`src/rtl/bcd_ascii_sender.sv`:
```
// Prints a latched packed-BCD value as ASCII digits over a valid/ready byte stream,
// suppressing leading zeros. Define BCD_ASCII_SENDER_CRLF_EN to end each message with CR LF.
module bcd_ascii_sender #(
  parameter int BCDDIGITS = 22
) (
  input  logic                   clk,
  input  logic                   rst_n,
  input  logic                   start,
  input  logic [BCDDIGITS*4-1:0] bcd_in,
  output logic                   busy,
  output logic [7:0]             tx_data,
  output logic                   tx_valid,
  input  logic                   tx_ready,
  output logic                   done
);

  localparam int IW = (BCDDIGITS > 1) ? $clog2(BCDDIGITS) : 1;

`ifdef BCD_ASCII_SENDER_CRLF_EN
  typedef enum logic [2:0] {
    IDLE = 3'd0, SKIP = 3'd1, SEND = 3'd2, DONE = 3'd3, CR = 3'd4, LF = 3'd5
  } state_t;
`else
  typedef enum logic [2:0] {
    IDLE = 3'd0, SKIP = 3'd1, SEND = 3'd2, DONE = 3'd3
  } state_t;
`endif

  state_t                 state, state_next;
  logic [BCDDIGITS*4-1:0] value, value_next;
  logic [IW-1:0]          index, index_next;
  logic [BCDDIGITS*4-1:0] shifted;
  logic [3:0]             digit;

  // The digit under the index is always the one being examined or printed.
  assign shifted = value >> {index, 2'b00};
  assign digit   = shifted[3:0];
  assign busy    = (state != IDLE);

  always_ff @(posedge clk or negedge rst_n) begin
    if (!rst_n) begin
      state <= IDLE;
      value <= '0;
      index <= '0;
    end else begin
      state <= state_next;
      value <= value_next;
      index <= index_next;
    end
  end

  always_comb begin
    state_next = state;
    value_next = value;
    index_next = index;
    tx_valid   = 1'b0;
    tx_data    = 8'h00;
    done       = 1'b0;
    case (state)
      IDLE: begin
        if (start) begin
          value_next = bcd_in;
          index_next = IW'(BCDDIGITS - 1);
          state_next = SKIP;
        end
      end
      SKIP: begin
        if (digit == 4'd0 && index != '0) begin
          index_next = index - 1'b1;
        end else begin
          state_next = SEND;
        end
      end
      SEND: begin
        tx_valid = 1'b1;
        tx_data  = (digit <= 4'd9) ? (8'h30 + {4'h0, digit}) : 8'h3F;
        if (tx_ready) begin
          if (index != '0) begin
            index_next = index - 1'b1;
          end else begin
`ifdef BCD_ASCII_SENDER_CRLF_EN
            state_next = CR;
`else
            state_next = DONE;
`endif
          end
        end
      end
`ifdef BCD_ASCII_SENDER_CRLF_EN
      CR: begin
        tx_valid = 1'b1;
        tx_data  = 8'h0D;
        if (tx_ready) state_next = LF;
      end
      LF: begin
        tx_valid = 1'b1;
        tx_data  = 8'h0A;
        if (tx_ready) state_next = DONE;
      end
`endif
      DONE: begin
        done       = 1'b1;
        state_next = IDLE;
      end
      default: state_next = IDLE;
    endcase
  end

endmodule

```
`config.mk`:
```
export PLATFORM = asap7
export DESIGN_NAME = bcd_ascii_sender
export DESIGN_NICKNAME = d
export VERILOG_FILES = /design/src/rtl/bcd_ascii_sender.sv
export SDC_FILE = /design/constraint.sdc
export NUM_CORES = 1
export LEC_CHECK = 0
export ABC_AREA = 1
export BUFFER_PORTS_ARGS = -buffer_cell BUFx2_ASAP7_75t_R
export CAP_MARGIN = 0
export CORE_UTILIZATION = 50
export CORNER = TC
export CTS_CLUSTER_SIZE = 28
export DETAILED_ROUTE_END_ITERATION = 8
export GPL_TIMING_DRIVEN = 0
export PLACE_DENSITY_LB_ADDON = 0.08
export SKIP_LAST_GASP = 1
export SYNTH_ARGS = -nofsm -noshare
export SYNTH_HDL_FRONTEND = slang
export SYNTH_SLANG_ARGS = --single-unit
```
`constraint.sdc`:
```
# times in ps, capacitances in fF
create_clock -name clk -period 500 [get_ports clk]
set_input_delay 100 -clock clk [delete_from_list [all_inputs] [get_ports clk]]
set_output_delay 100 -clock clk [all_outputs]
set_load 10 [all_outputs]
```
## Word level (Yosys, flattened, before mapping)

Index checks and enable logic that the tools add are counted.

- Word-level logic and storage cells: 39
- Output and inout bits: 11
- Register bits: 96
- Bits of input ports: 92

- Multiplexer cells: 14
- Reductions and logical operators: 9
- Shifts and indexed selects: 1
- $add $sub $neg: 2
- Magnitude comparators: 1
- Equality and inequality tests: 9

Operator list:

| cell | number |
|---|---|
| $shr 88x7->4 | 1 |
| $mux 5 | 4 |
| $pmux 5 s3 | 1 |
| $mux 3 | 4 |
| $ne 2x2->1 const B | 6 |
| $pmux 3 s3 | 1 |
| $mux 8 | 1 |
| $add 6x4->7 const A | 1 |
| $mux 7 | 1 |
| $eq 3x2->1 const B | 2 |
| $reduce_bool 3->1 | 2 |
| $reduce_and 5->1 | 1 |
| $reduce_bool 5->1 | 1 |
| $sub 5x1->5 const B | 1 |
| $le 4x4->1 const B | 1 |
| $logic_not 4->1 | 1 |
| $reduce_and 4->1 | 1 |
| $eq 3x1->1 const B | 1 |
| $logic_not 3->1 | 1 |
| $mux 1 | 2 |
| $reduce_and 2->1 | 1 |
| $logic_and 1x1->1 | 1 |

## Logic depth before layout (Yosys ltp)

Gate-level depths: netlist of the first run.

- Depth after elaboration: 5
- Depth in mapped cells: 13
- Depth with buffers taken out: 12

## Worst setup path after synthesis of the first run

No wires, ideal clock.

- Kind: reg2out
- From: reg index[2]
- To: out tx_data[0]
- Stages on the path, launching flop included: 12
- Path buffers: 1
- Path slack: 51.4 ps
- Data arrival time: 348.6 ps
- Data required time: 400.0 ps
- Cell sequence: DFFASRHQNx1 > BUFx6f > NOR2x2 > INVx2 > AOI211x1 > NOR2x1 > NAND2x1 > NAND2x1 > AOI21x1 > NOR2x1 > OA21x2 > AO21x1

- Cells in the longest elaborated chain, start to end: 4
- Elaborated cells on any way between the ends: 5
- Classes of those cells: 1 x add/sub; 1 x order compare; 1 x shift; 2 x mux

Ends and longest elaborated chain:

| element | line | text |
|---|---|---|
| from (decl) | 31 | `logic [IW-1:0] index, index_next;` |
| from (signal assigned) | 48 | `index <= index_next;` |
| $shr 88x7->4 * | 36 | `assign shifted = value >> {index, 2'b00};` |
| $add 6x4->7 or $le 4x4->1 (tied branches) | 76 | `tx_data = (digit <= 4'd9) ? (8'h30 + {4'h0, digit}) : 8'h3F;` |
| $mux 7 * | 76 |  |
| $mux 8 * | 59 | `case (state)` |
| to (decl) | 11 | `output logic [7:0] tx_data,` |

Every way passes the cells marked *; elsewhere a longest branch is shown, timed or not.

## Final worst setup path of the first run

- From: reg index[0]
- To: out tx_data[0]

The elaborated chain is that of the path after synthesis.

==> flow_summary.ini, run 1 <==
[run_status]
status = complete, no violations

[placement]
dp_hpwl_um = 1330
io_buffers = 100
place_inst = 851
postPlaceCellArea_um2 = 94.8
routabilityCongestion = 0.556

[clock_tree]
cts_buffers = 9
cts_tree = done
cts-root-buf = BUFx4
htreeDepth = 3
clk_latency_ps = 67
cts_hold_buf = 0
clkSinkCount = 95
clk_path_buf_depth = 2
clk_pin_slew_worst_paths_ps = 29

[power]
powerDensity_nw_per_um2 = 14200
power.leakage_nw = 65.9
vdd_drop_max_uv = 3560
finalPower_mw = 1.40

[logic_synthesis]
synth_compound_area_frac = 0.233
synth_simple_gate_area_frac = 0.240
avgSynthCellArea_um2 = 0.142
synth_comb_area_leader = simple AND/OR/NAND/NOR gates
syn_area_um2 = 79.9
yosysWarnings = 1
async_reset_ff_frac = 1.00
synth.area.top_cells = DFFASRHQNx1 45%, NOR2x1 15%, AO21x1 11%, AOI21x1 5.4%, NAND2x1 3.1%
synth_adder_area_share = 0
yosysTopAreaCell = DFFASRHQNx1
ys_seq_area_frac = 0.450
synth_cell_type_count = 33
synth_cells = 562
synth-xor-area-share = 0
synth.top_cell.area_share = 0.450
ys.flop_type = DFFASRHQNx1
synth_seq_cells = 95

[routing]
ant_nets = 0
drtPass1Iterations = 4
routed_via_density = 6.43
drc_errors = 0
drtIter0Drc = 193
wire_per_inst_um = 1.98
num_vias = 5682
drt_wl_total_um = 1750

[setup_path]
cp_slowest_cell = DFFASRHQNx1
end_kind = output port
r2r_start = index[0]$_DFFE_PN0P_
cp-start-kind = flip-flop
cp_max_fo = 7
worstPathRequired_ps = 400
critPathTopFamily = simple AND/OR/NAND/NOR gates
cp_cell_sequence = BUFx12, INVx8, BUFx12f, NOR2x2, OR3x1, NAND2x1, NOR2x1, OAI21x1, AND2x2, INVx2, OA21x2, AO21x1, BUFx6f
slowest_delay_ps = 64
crit_type = reg -> out
worstPathArrival_ps = 394
startpoint = index[0]$_DFFE_PN0P_
critPathBufInv = 5

[floorplan]
coreArea_um2 = 156
die_w_um = 14.6
die-area_um2 = 214
io_pins = 103
rows = 46
die_h_um = 14.6
start_util = 0.512

[global_route]
m2_usage = 0.237
grt_pass1_wl_um = 2770
grt_pass1_vias = 5609
grt-ovfl-total = 0
grt_start_max_net_pins = 47
busiest_layer = M2
grt_use_m3 = 0.203
grt_use_m4 = 0.0331
grtUsageTotal = 0.103

[final_layout]
final_cells = 883
fillers = 876
stdcell_area_um2 = 98.3
final_nets = 878
layout-drive-gt1-share = 0.291
antenna_cells = 0
utilization = 0.629
syn_to_final_growth_pct = 22.9

[sta]
rsz0062_at_grt = yes
final_hold_viol_count = 0
relSlewSlack = 0.716
tightestPinTransition_ps = 90.9
fmax_ghz = 2.02
fin_crit_sh = 0.988
holdWs_ps = 33.8
period_needed_ps = 494
fin_skew_ps = 4.85
setup_viol = 0
drv_slew = 0

[hold_path]
hold_class = in -> async

[job]
max_cap_viol_count = 0
==> sequential cells by signal (all words and copies together), names as in the netlist <==
register and count:
state 2, index 5, value 88
==> stage by stage <==
stage                     TNS [ps]  setup WS (ps)
after floorplan                  0           51.4
after global placement           0           52.6
after detailed placement         0           50.1
after CTS                        0           1.36
after global routing         -15.1          -9.03
final                            0           5.91
==> report_power, final <==
part	internal [mW]	switching (mW)
Clock	0.0488	0.0773
Combinational	0.363	0.441
Sequential	0.379	0.0911
Total	0.790	0.610
==> what timing repair did <==
| item | 4_1_cts | 5_1_grt |
|---|---|---|
| endpoints found under the setup margin | 3 | 3 |
| gates resized for setup | 6 | 7 |
| pin swaps | 3 | 8 |
| setup buffers | 11 | 5 |
==> layer usage <==
metal,wire length (µm),vias up
M4,195,75
M2,639,3034
M5,79,0
M3,832,390
M6,0,0
M7,0,-
M1,-,2183
==> worst paths after layout <==
kind                                         end  slack (ps)  cells past startpoint
max                                   tx_data[0]           6                     13
min                        value[77]$_DFFE_PN0P_          34                      1
max reg2reg                 index[4]$_DFFE_PN0P_         121                     14
min reg2reg                value[14]$_DFFE_PN0P_          75                      2
max in group asynchronous  value[46]$_DFFE_PN0P_         347                      3
min in group clk           value[28]$_DFFE_PN0P_          49                      2
==> synth_stat cells, types with 5 or more instances <==
master	n
BUFx2	24
NOR3x1	5
DFFASRHQNx1	95
BUFx6f	6
AND2x2	6
AOI21x1	37
AOI211x1	5
OA21x2	15
OR2x2	17
INVx1	21
OAI21x1	18
AO21x1	103
NOR2x1	137
NAND2x1	28
INVx2	6
OR3x1	8
==> kinds of logic (layout without fill, tap and decap cells) <==
kind of cell	after synthesis	in the layout
buffers and inverters	71	205
flip-flops	95	95
AO/OA/AOI/OAI	184	184
other	2	97
AND/OR/NAND/NOR	210	210
==> layout make-up <==
class                   instances  area (µm²)  area share
flip-flops and latches         95        36.0       0.366
plain buffers                  42        4.64      0.0472
clock inverters                 4       0.350     0.00356
repair buffers                118        9.67      0.0984
tie cells                      97        4.24      0.0432
clock buffers                  12        1.27      0.0129
multi-input cells             394        37.9       0.385
inverters                      29        1.55      0.0157
well taps                      92        2.68      0.0273
==> cells in the final DEF (no fill, tap or decap), drive strengths merged <==
master       n
NOR2       138
AOI211       5
OA22         1
NAND2       29
AOI21       37
NOR3         5
OAI22        2
TIELO        2
AO21       103
OR2         17
DFFASRHQN   95
NAND3        4
AND2         7
TIEHI       95
AND3         2
BUF        172
OA21        15
OR3          8
OA211        1
INV         33
AO32         2
OAI21       18
No activity file was read; power rests on OpenSTA's default activity.
==> inputs of run 2 (changes only) <==
==> constraint.sdc (replaced) <==
# times in ps, capacitances in fF
create_clock -name clk -period 500 [get_ports clk]
set_input_delay 100 -clock clk [delete_from_list [all_inputs] [get_ports clk]]
set_output_delay 100 -clock clk [all_outputs]
set_load 5 [all_outputs]
==> run 2 against run 1 <==
Effect of this change: maximum frequency grew 0.97%; register-to-register slack lost 2 ps; clock power is essentially flat; die area is the same; via count shrank 0.30%; non-clock buffer count is the same; critical path depth is the same; wire length is essentially flat; first-iteration DRC count shrank 8.8%; critical endpoint unchanged; global-route usage is essentially flat; hold slack gained 0.11 ps.
==> flow_summary.ini, run 2 (synthesized netlist as in run 1, its figures left out) <==
[sta]
setup_viol = 0
fin_skew_ps = 4.80
final_hold_viol_count = 0
fmax_ghz = 2.04
tightestPinTransition_ps = 92.8
period_needed_ps = 489
holdWs_ps = 33.9
fin_crit_sh = 0.979
rsz0062_at_grt = yes
drv_slew = 0
fin_ws_ps = 10.6
tns_ps = 0
relSlewSlack = 0.710

[placement]
io_buffers = 100
dp_slack_ps = 58.7
postPlaceCellArea_um2 = 94.8
dp_hpwl_um = 1330
place_inst = 851
routabilityCongestion = 0.556

[global_route]
grt_pass1_wl_um = 2760
grt-ovfl-total = 0
grtUsageTotal = 0.103
grt_pass1_vias = 5576
grt_start_max_net_pins = 47

[routing]
wire_per_inst_um = 1.98
drc_errors = 0
num_vias = 5665
drtIter0Drc = 176
routed_via_density = 6.42
ant_nets = 0
drt_wl_total_um = 1750
drtPass1Iterations = 4

[floorplan]
start_util = 0.512
io_pins = 103
die_h_um = 14.6
rows = 46
die_w_um = 14.6
coreArea_um2 = 156
die-area_um2 = 214

[setup_path]
worstPathRequired_ps = 400
cp_cell_sequence = BUFx12, INVx8, BUFx12f, NOR2x1, OR3x1, NAND2x1, NOR2x1, OAI21x1, AND2x2, INVx2, OA21x2, AO21x1, BUFx3
cp_slowest_cell = DFFASRHQNx1
end_kind = output port
critPathTopFamily = simple AND/OR/NAND/NOR gates
critPathBufInv = 5
crit_type = reg -> out
r2r_slack_ps = 119
critical_path.most_common_cell = NOR2x1
cp-start-kind = flip-flop
slowest_delay_ps = 64
cp_max_fo = 7
worstPathArrival_ps = 389

[final_layout]
layout_commonest_cell = NOR2x1
layout_common_cells = 136 x NOR2x1, 124 x BUFx2, 103 x AO21x1
final_cells = 883
largest_reg_flops = 88
fillers = 875
layout-drive-gt1-share = 0.291
top_regs = value x88, index x5, state x2
stdcell_area_um2 = 98.2
syn_to_final_growth_pct = 22.8
top_register = value
utilization = 0.628
final_nets = 878
antenna_cells = 0

[clock_tree]
clkSinkCount = 95
htreeDepth = 3
clk_latency_ps = 67
cts-root-buf = BUFx4
cts_buffers = 9
cts_hold_buf = 0
clk_path_buf_depth = 2
clk_pin_slew_worst_paths_ps = 29
cts_tree = done

[power]
powerDensity_nw_per_um2 = 14100
power_frac_comb = 0.570
swShare = 0.429
vdd_drop_max_uv = 3510
intPower_uw = 791
finalPower_mw = 1.39
power.switching_uw = 595
p_seq_frac = 0.339
power.leakage_nw = 65.5
clockPowerShare = 0.091

[job]
max_cap_viol_count = 0

[run_status]
status = complete, no violations

[hold_path]
hold_class = in -> async
==> run 2: changes by cell type in the layout (fill, tap and decap cells not counted) <==
cell    change
BUFx4f      -1
BUFx6f      -1
BUFx3       +1
BUFx2       +1
==> run 2: repair_timing <==
item / in CTS / in global routing
endpoints found under the setup margin: 2 / 3
resized for setup: 3 / 7
pin swaps: 3 / 10
setup buffers: 7 / 8
gates cloned: 0 / 1
==> run 2: final timing paths <==
kind                                         end  cells after the start                   from
max                                   tx_data[0]                     13   index[0]$_DFFE_PN0P_
min                        value[77]$_DFFE_PN0P_                      1                  rst_n
max reg2reg                 index[4]$_DFFE_PN0P_                     12   index[2]$_DFFE_PN0P_
min reg2reg                value[14]$_DFFE_PN0P_                      2  value[14]$_DFFE_PN0P_
max in group asynchronous  value[46]$_DFFE_PN0P_                      3                  rst_n
min in group clk           value[28]$_DFFE_PN0P_                      2             bcd_in[28]
==> run 2: layer usage <==
layer / vias to the layer above / global-route usage / routed length [µm]
M1: 2183 / - / -
M7: - / 0 / 0
M2: 3042 / 0.238 / 649
M4: 71 / 0.0328 / 184
M6: 0 / 0 / 0
M5: 0 / 0.0336 / 74
M3: 369 / 0.203 / 839
==> run 2: final cells by class <==
cell class	count	area (µm²)	area share
inverter	29	1.55	0.0157
tap	92	2.68	0.0273
clock inverter	4	0.350	0.00356
buffer	42	4.61	0.0469
multi-input combinational	394	37.9	0.386
timing repair buffer	118	9.59	0.0977
sequential	95	36.0	0.367
clock buffer	12	1.27	0.0129
tie	97	4.24	0.0432
==> run 2: power groups by stage <==
stage	sequential [mW]	clock, mW	combinational [mW]
4_1_cts	0.470	0.128	0.769
3_3_place_gp	0.477	0	0.747
6_report	0.470	0.126	0.790
5_1_grt	0.476	0.135	0.828
3_5_place_dp	0.477	0	0.756
2_1_floorplan	0.463	0	0.662
==> inputs of run 3 (changes only) <==
--- a/config.mk
+++ b/config.mk
@@ -13,7 +13,8 @@
 export CTS_CLUSTER_SIZE = 28
 export DETAILED_ROUTE_END_ITERATION = 8
 export GPL_TIMING_DRIVEN = 0
-export PLACE_DENSITY_LB_ADDON = 0.08
+export PLACE_DENSITY = 0.8
+export RECOVER_POWER = 25
 export SKIP_LAST_GASP = 1
 export SYNTH_ARGS = -nofsm -noshare
 export SYNTH_HDL_FRONTEND = slang
==> run 3 against run 2 <==
Effect of this change: maximum frequency fell by 1.3%; hold slack improved by 14 ps; first-iteration DRC count fell by 41%; register-to-register slack got worse by 19 ps; die area did not move; clock skew rose by 0.29 ps; critical path type unchanged.
==> flow_summary.ini, run 3 (synthesized netlist as in run 1, its figures left out) <==
[routing]
wl_m4_um = 181
drtIter0Drc = 103
m2_length_um = 630
wire_per_inst_um = 2.00
drt_wl_total_um = 1760
drtPass1Iterations = 4
num_vias = 5829
drc_errors = 0
wl_m3_um = 865
ant_nets = 0
routed_via_density = 6.62

[floorplan]
coreArea_um2 = 156
die-area_um2 = 214
die_w_um = 14.6
io_pins = 103
rows = 46
start_util = 0.512
die_h_um = 14.6

[clock_tree]
htreeDepth = 3
cts_tree = done
cts_buffers = 9
cts-root-buf = BUFx4
clk_pin_slew_worst_paths_ps = 29
cts_hold_buf = 0
clkSinkCount = 95
clk_path_buf_depth = 2
clk_latency_ps = 68

[setup_path]
r2r_start = index[0]$_DFFE_PN0P_
crit_type = reg -> out
slowest_delay_ps = 66
critPathTopFamily = simple AND/OR/NAND/NOR gates
reg2reg_to = index[0]$_DFFE_PN0P_
cp_max_fo = 7
cp.depth = 13
reg2reg_depth = 15
startpoint = index[0]$_DFFE_PN0P_
worstPathArrival_ps = 396
cp_slowest_cell = DFFASRHQNx1
cp-start-kind = flip-flop
end_kind = output port
cp_cell_sequence = BUFx12, INVx8, BUFx12f, NOR2x2, OR3x1, NAND2x1, NOR2x1, OAI21x1, AND2x2, INVx2, OA21x2, AO21x1, BUFx3
r2r_slack_ps = 100
worstPathRequired_ps = 400
critPathBufInv = 5

[sta]
fmax_ghz = 2.02
fin_crit_sh = 0.992
rsz0062_at_grt = yes
fin_skew_ps = 5.09
relSlewSlack = 0.500
fin_ws_ps = 4.19
drv_slew = 0
tightestPinTransition_ps = 160
final_hold_viol_count = 0
period_needed_ps = 496
setup_viol = 0

[final_layout]
fillers = 840
antenna_cells = 0
largest_reg_flops = 88
top_regs = value x88, index x5, state x2
final_nets = 875
seq_area_um2 = 36.0
multiInputGateArea_um2 = 37.9
layout-drive-gt1-share = 0.289
top_register = value
layout_commonest_cell = NOR2x1
layout_common_cells = 135 x NOR2x1, 123 x BUFx2, 103 x AO21x1
syn_to_final_growth_pct = 22.5

[global_route]
grt_use_m3 = 0.203
grt-ovfl-total = 0
grtUsageTotal = 0.103
busiest_layer = M2
m2_usage = 0.237
grt_start_max_net_pins = 36
grt_pass1_vias = 5617
grt_use_m4 = 0.0246
grt_pass1_wl_um = 2780

[placement]
dp_hpwl_um = 1340
io_buffers = 100
dp_slack_ps = 62.8
routabilityCongestion = 0.584

[hold_path]
hold_class = in -> reg
min_from = bcd_in[26]
whs_endpoint = value[26]$_DFFE_PN0P_
holdPathStages = 2

[power]
vdd_drop_max_uv = 3350
clockPowerShare = 0.103
p_seq_frac = 0.337
power.leakage_nw = 65.2
powerDensity_nw_per_um2 = 14300
finalPower_mw = 1.40
intPower_uw = 804
power_frac_comb = 0.560
power.switching_uw = 597
swShare = 0.426

[run_status]
status = complete, no violations

[job]
max_cap_viol_count = 0
-- run 3: power groups by stage --
stage	sequential [mW]	combinational, mW	clock (mW)
2_1_floorplan	0.463	0.662	0
3_3_place_gp	0.475	0.743	0
3_5_place_dp	0.477	0.755	0
4_1_cts	0.470	0.766	0.145
5_1_grt	0.478	0.821	0.152
6_report	0.472	0.785	0.145
-- run 3: final cells by class --
| type | count | area share |
|---|---|---|
| multi-input cells | 394 | 0.387 |
| flip-flops and latches | 95 | 0.368 |
| clock inverters | 3 | 0.00253 |
| well taps | 92 | 0.0274 |
| clock buffers | 13 | 0.0174 |
| tie cells | 97 | 0.0433 |
| repair buffers | 115 | 0.0916 |
| plain buffers | 42 | 0.0470 |
| inverters | 29 | 0.0156 |
-- run 3: worst max path at each step --
stage / endpoint
floorplan: tx_data[0]
global placement: tx_data[0]
detailed placement: tx_data[0]
CTS: tx_data[0]
global route: tx_data[0]
finish: tx_data[0]
-- run 3: routing by layer --
layer,part of all wire,vias to the layer above
M1,-,2177
M6,0,0
M7,0,-
M3,0.49,417
M4,0.10,74
M5,0.048,0
M2,0.36,3161
-- run 3: per-stage QoR --
step                       util  instances  setup TNS (ps)  hold WS [ps]  area (µm²)
final                     0.627        880               0          47.7        97.9
after global routing      0.627        880           -12.1          42.2        97.9
after CTS                 0.623        872               0          39.4        97.3
after global placement    0.602        849               0          76.3        94.1
after detailed placement  0.606        851               0          77.1        94.7
after floorplan               -        657               0          73.7        84.1
-- run 3: timing repair --
| action | 4_1_cts | 5_1_grt |
|---|---|---|
| pin swaps | 2 | 5 |
| cloned | 0 | 0 |
| gates resized for setup | 3 | 5 |
| endpoints found under the setup margin | 2 | 3 |
| setup buffers | 5 | 8 |
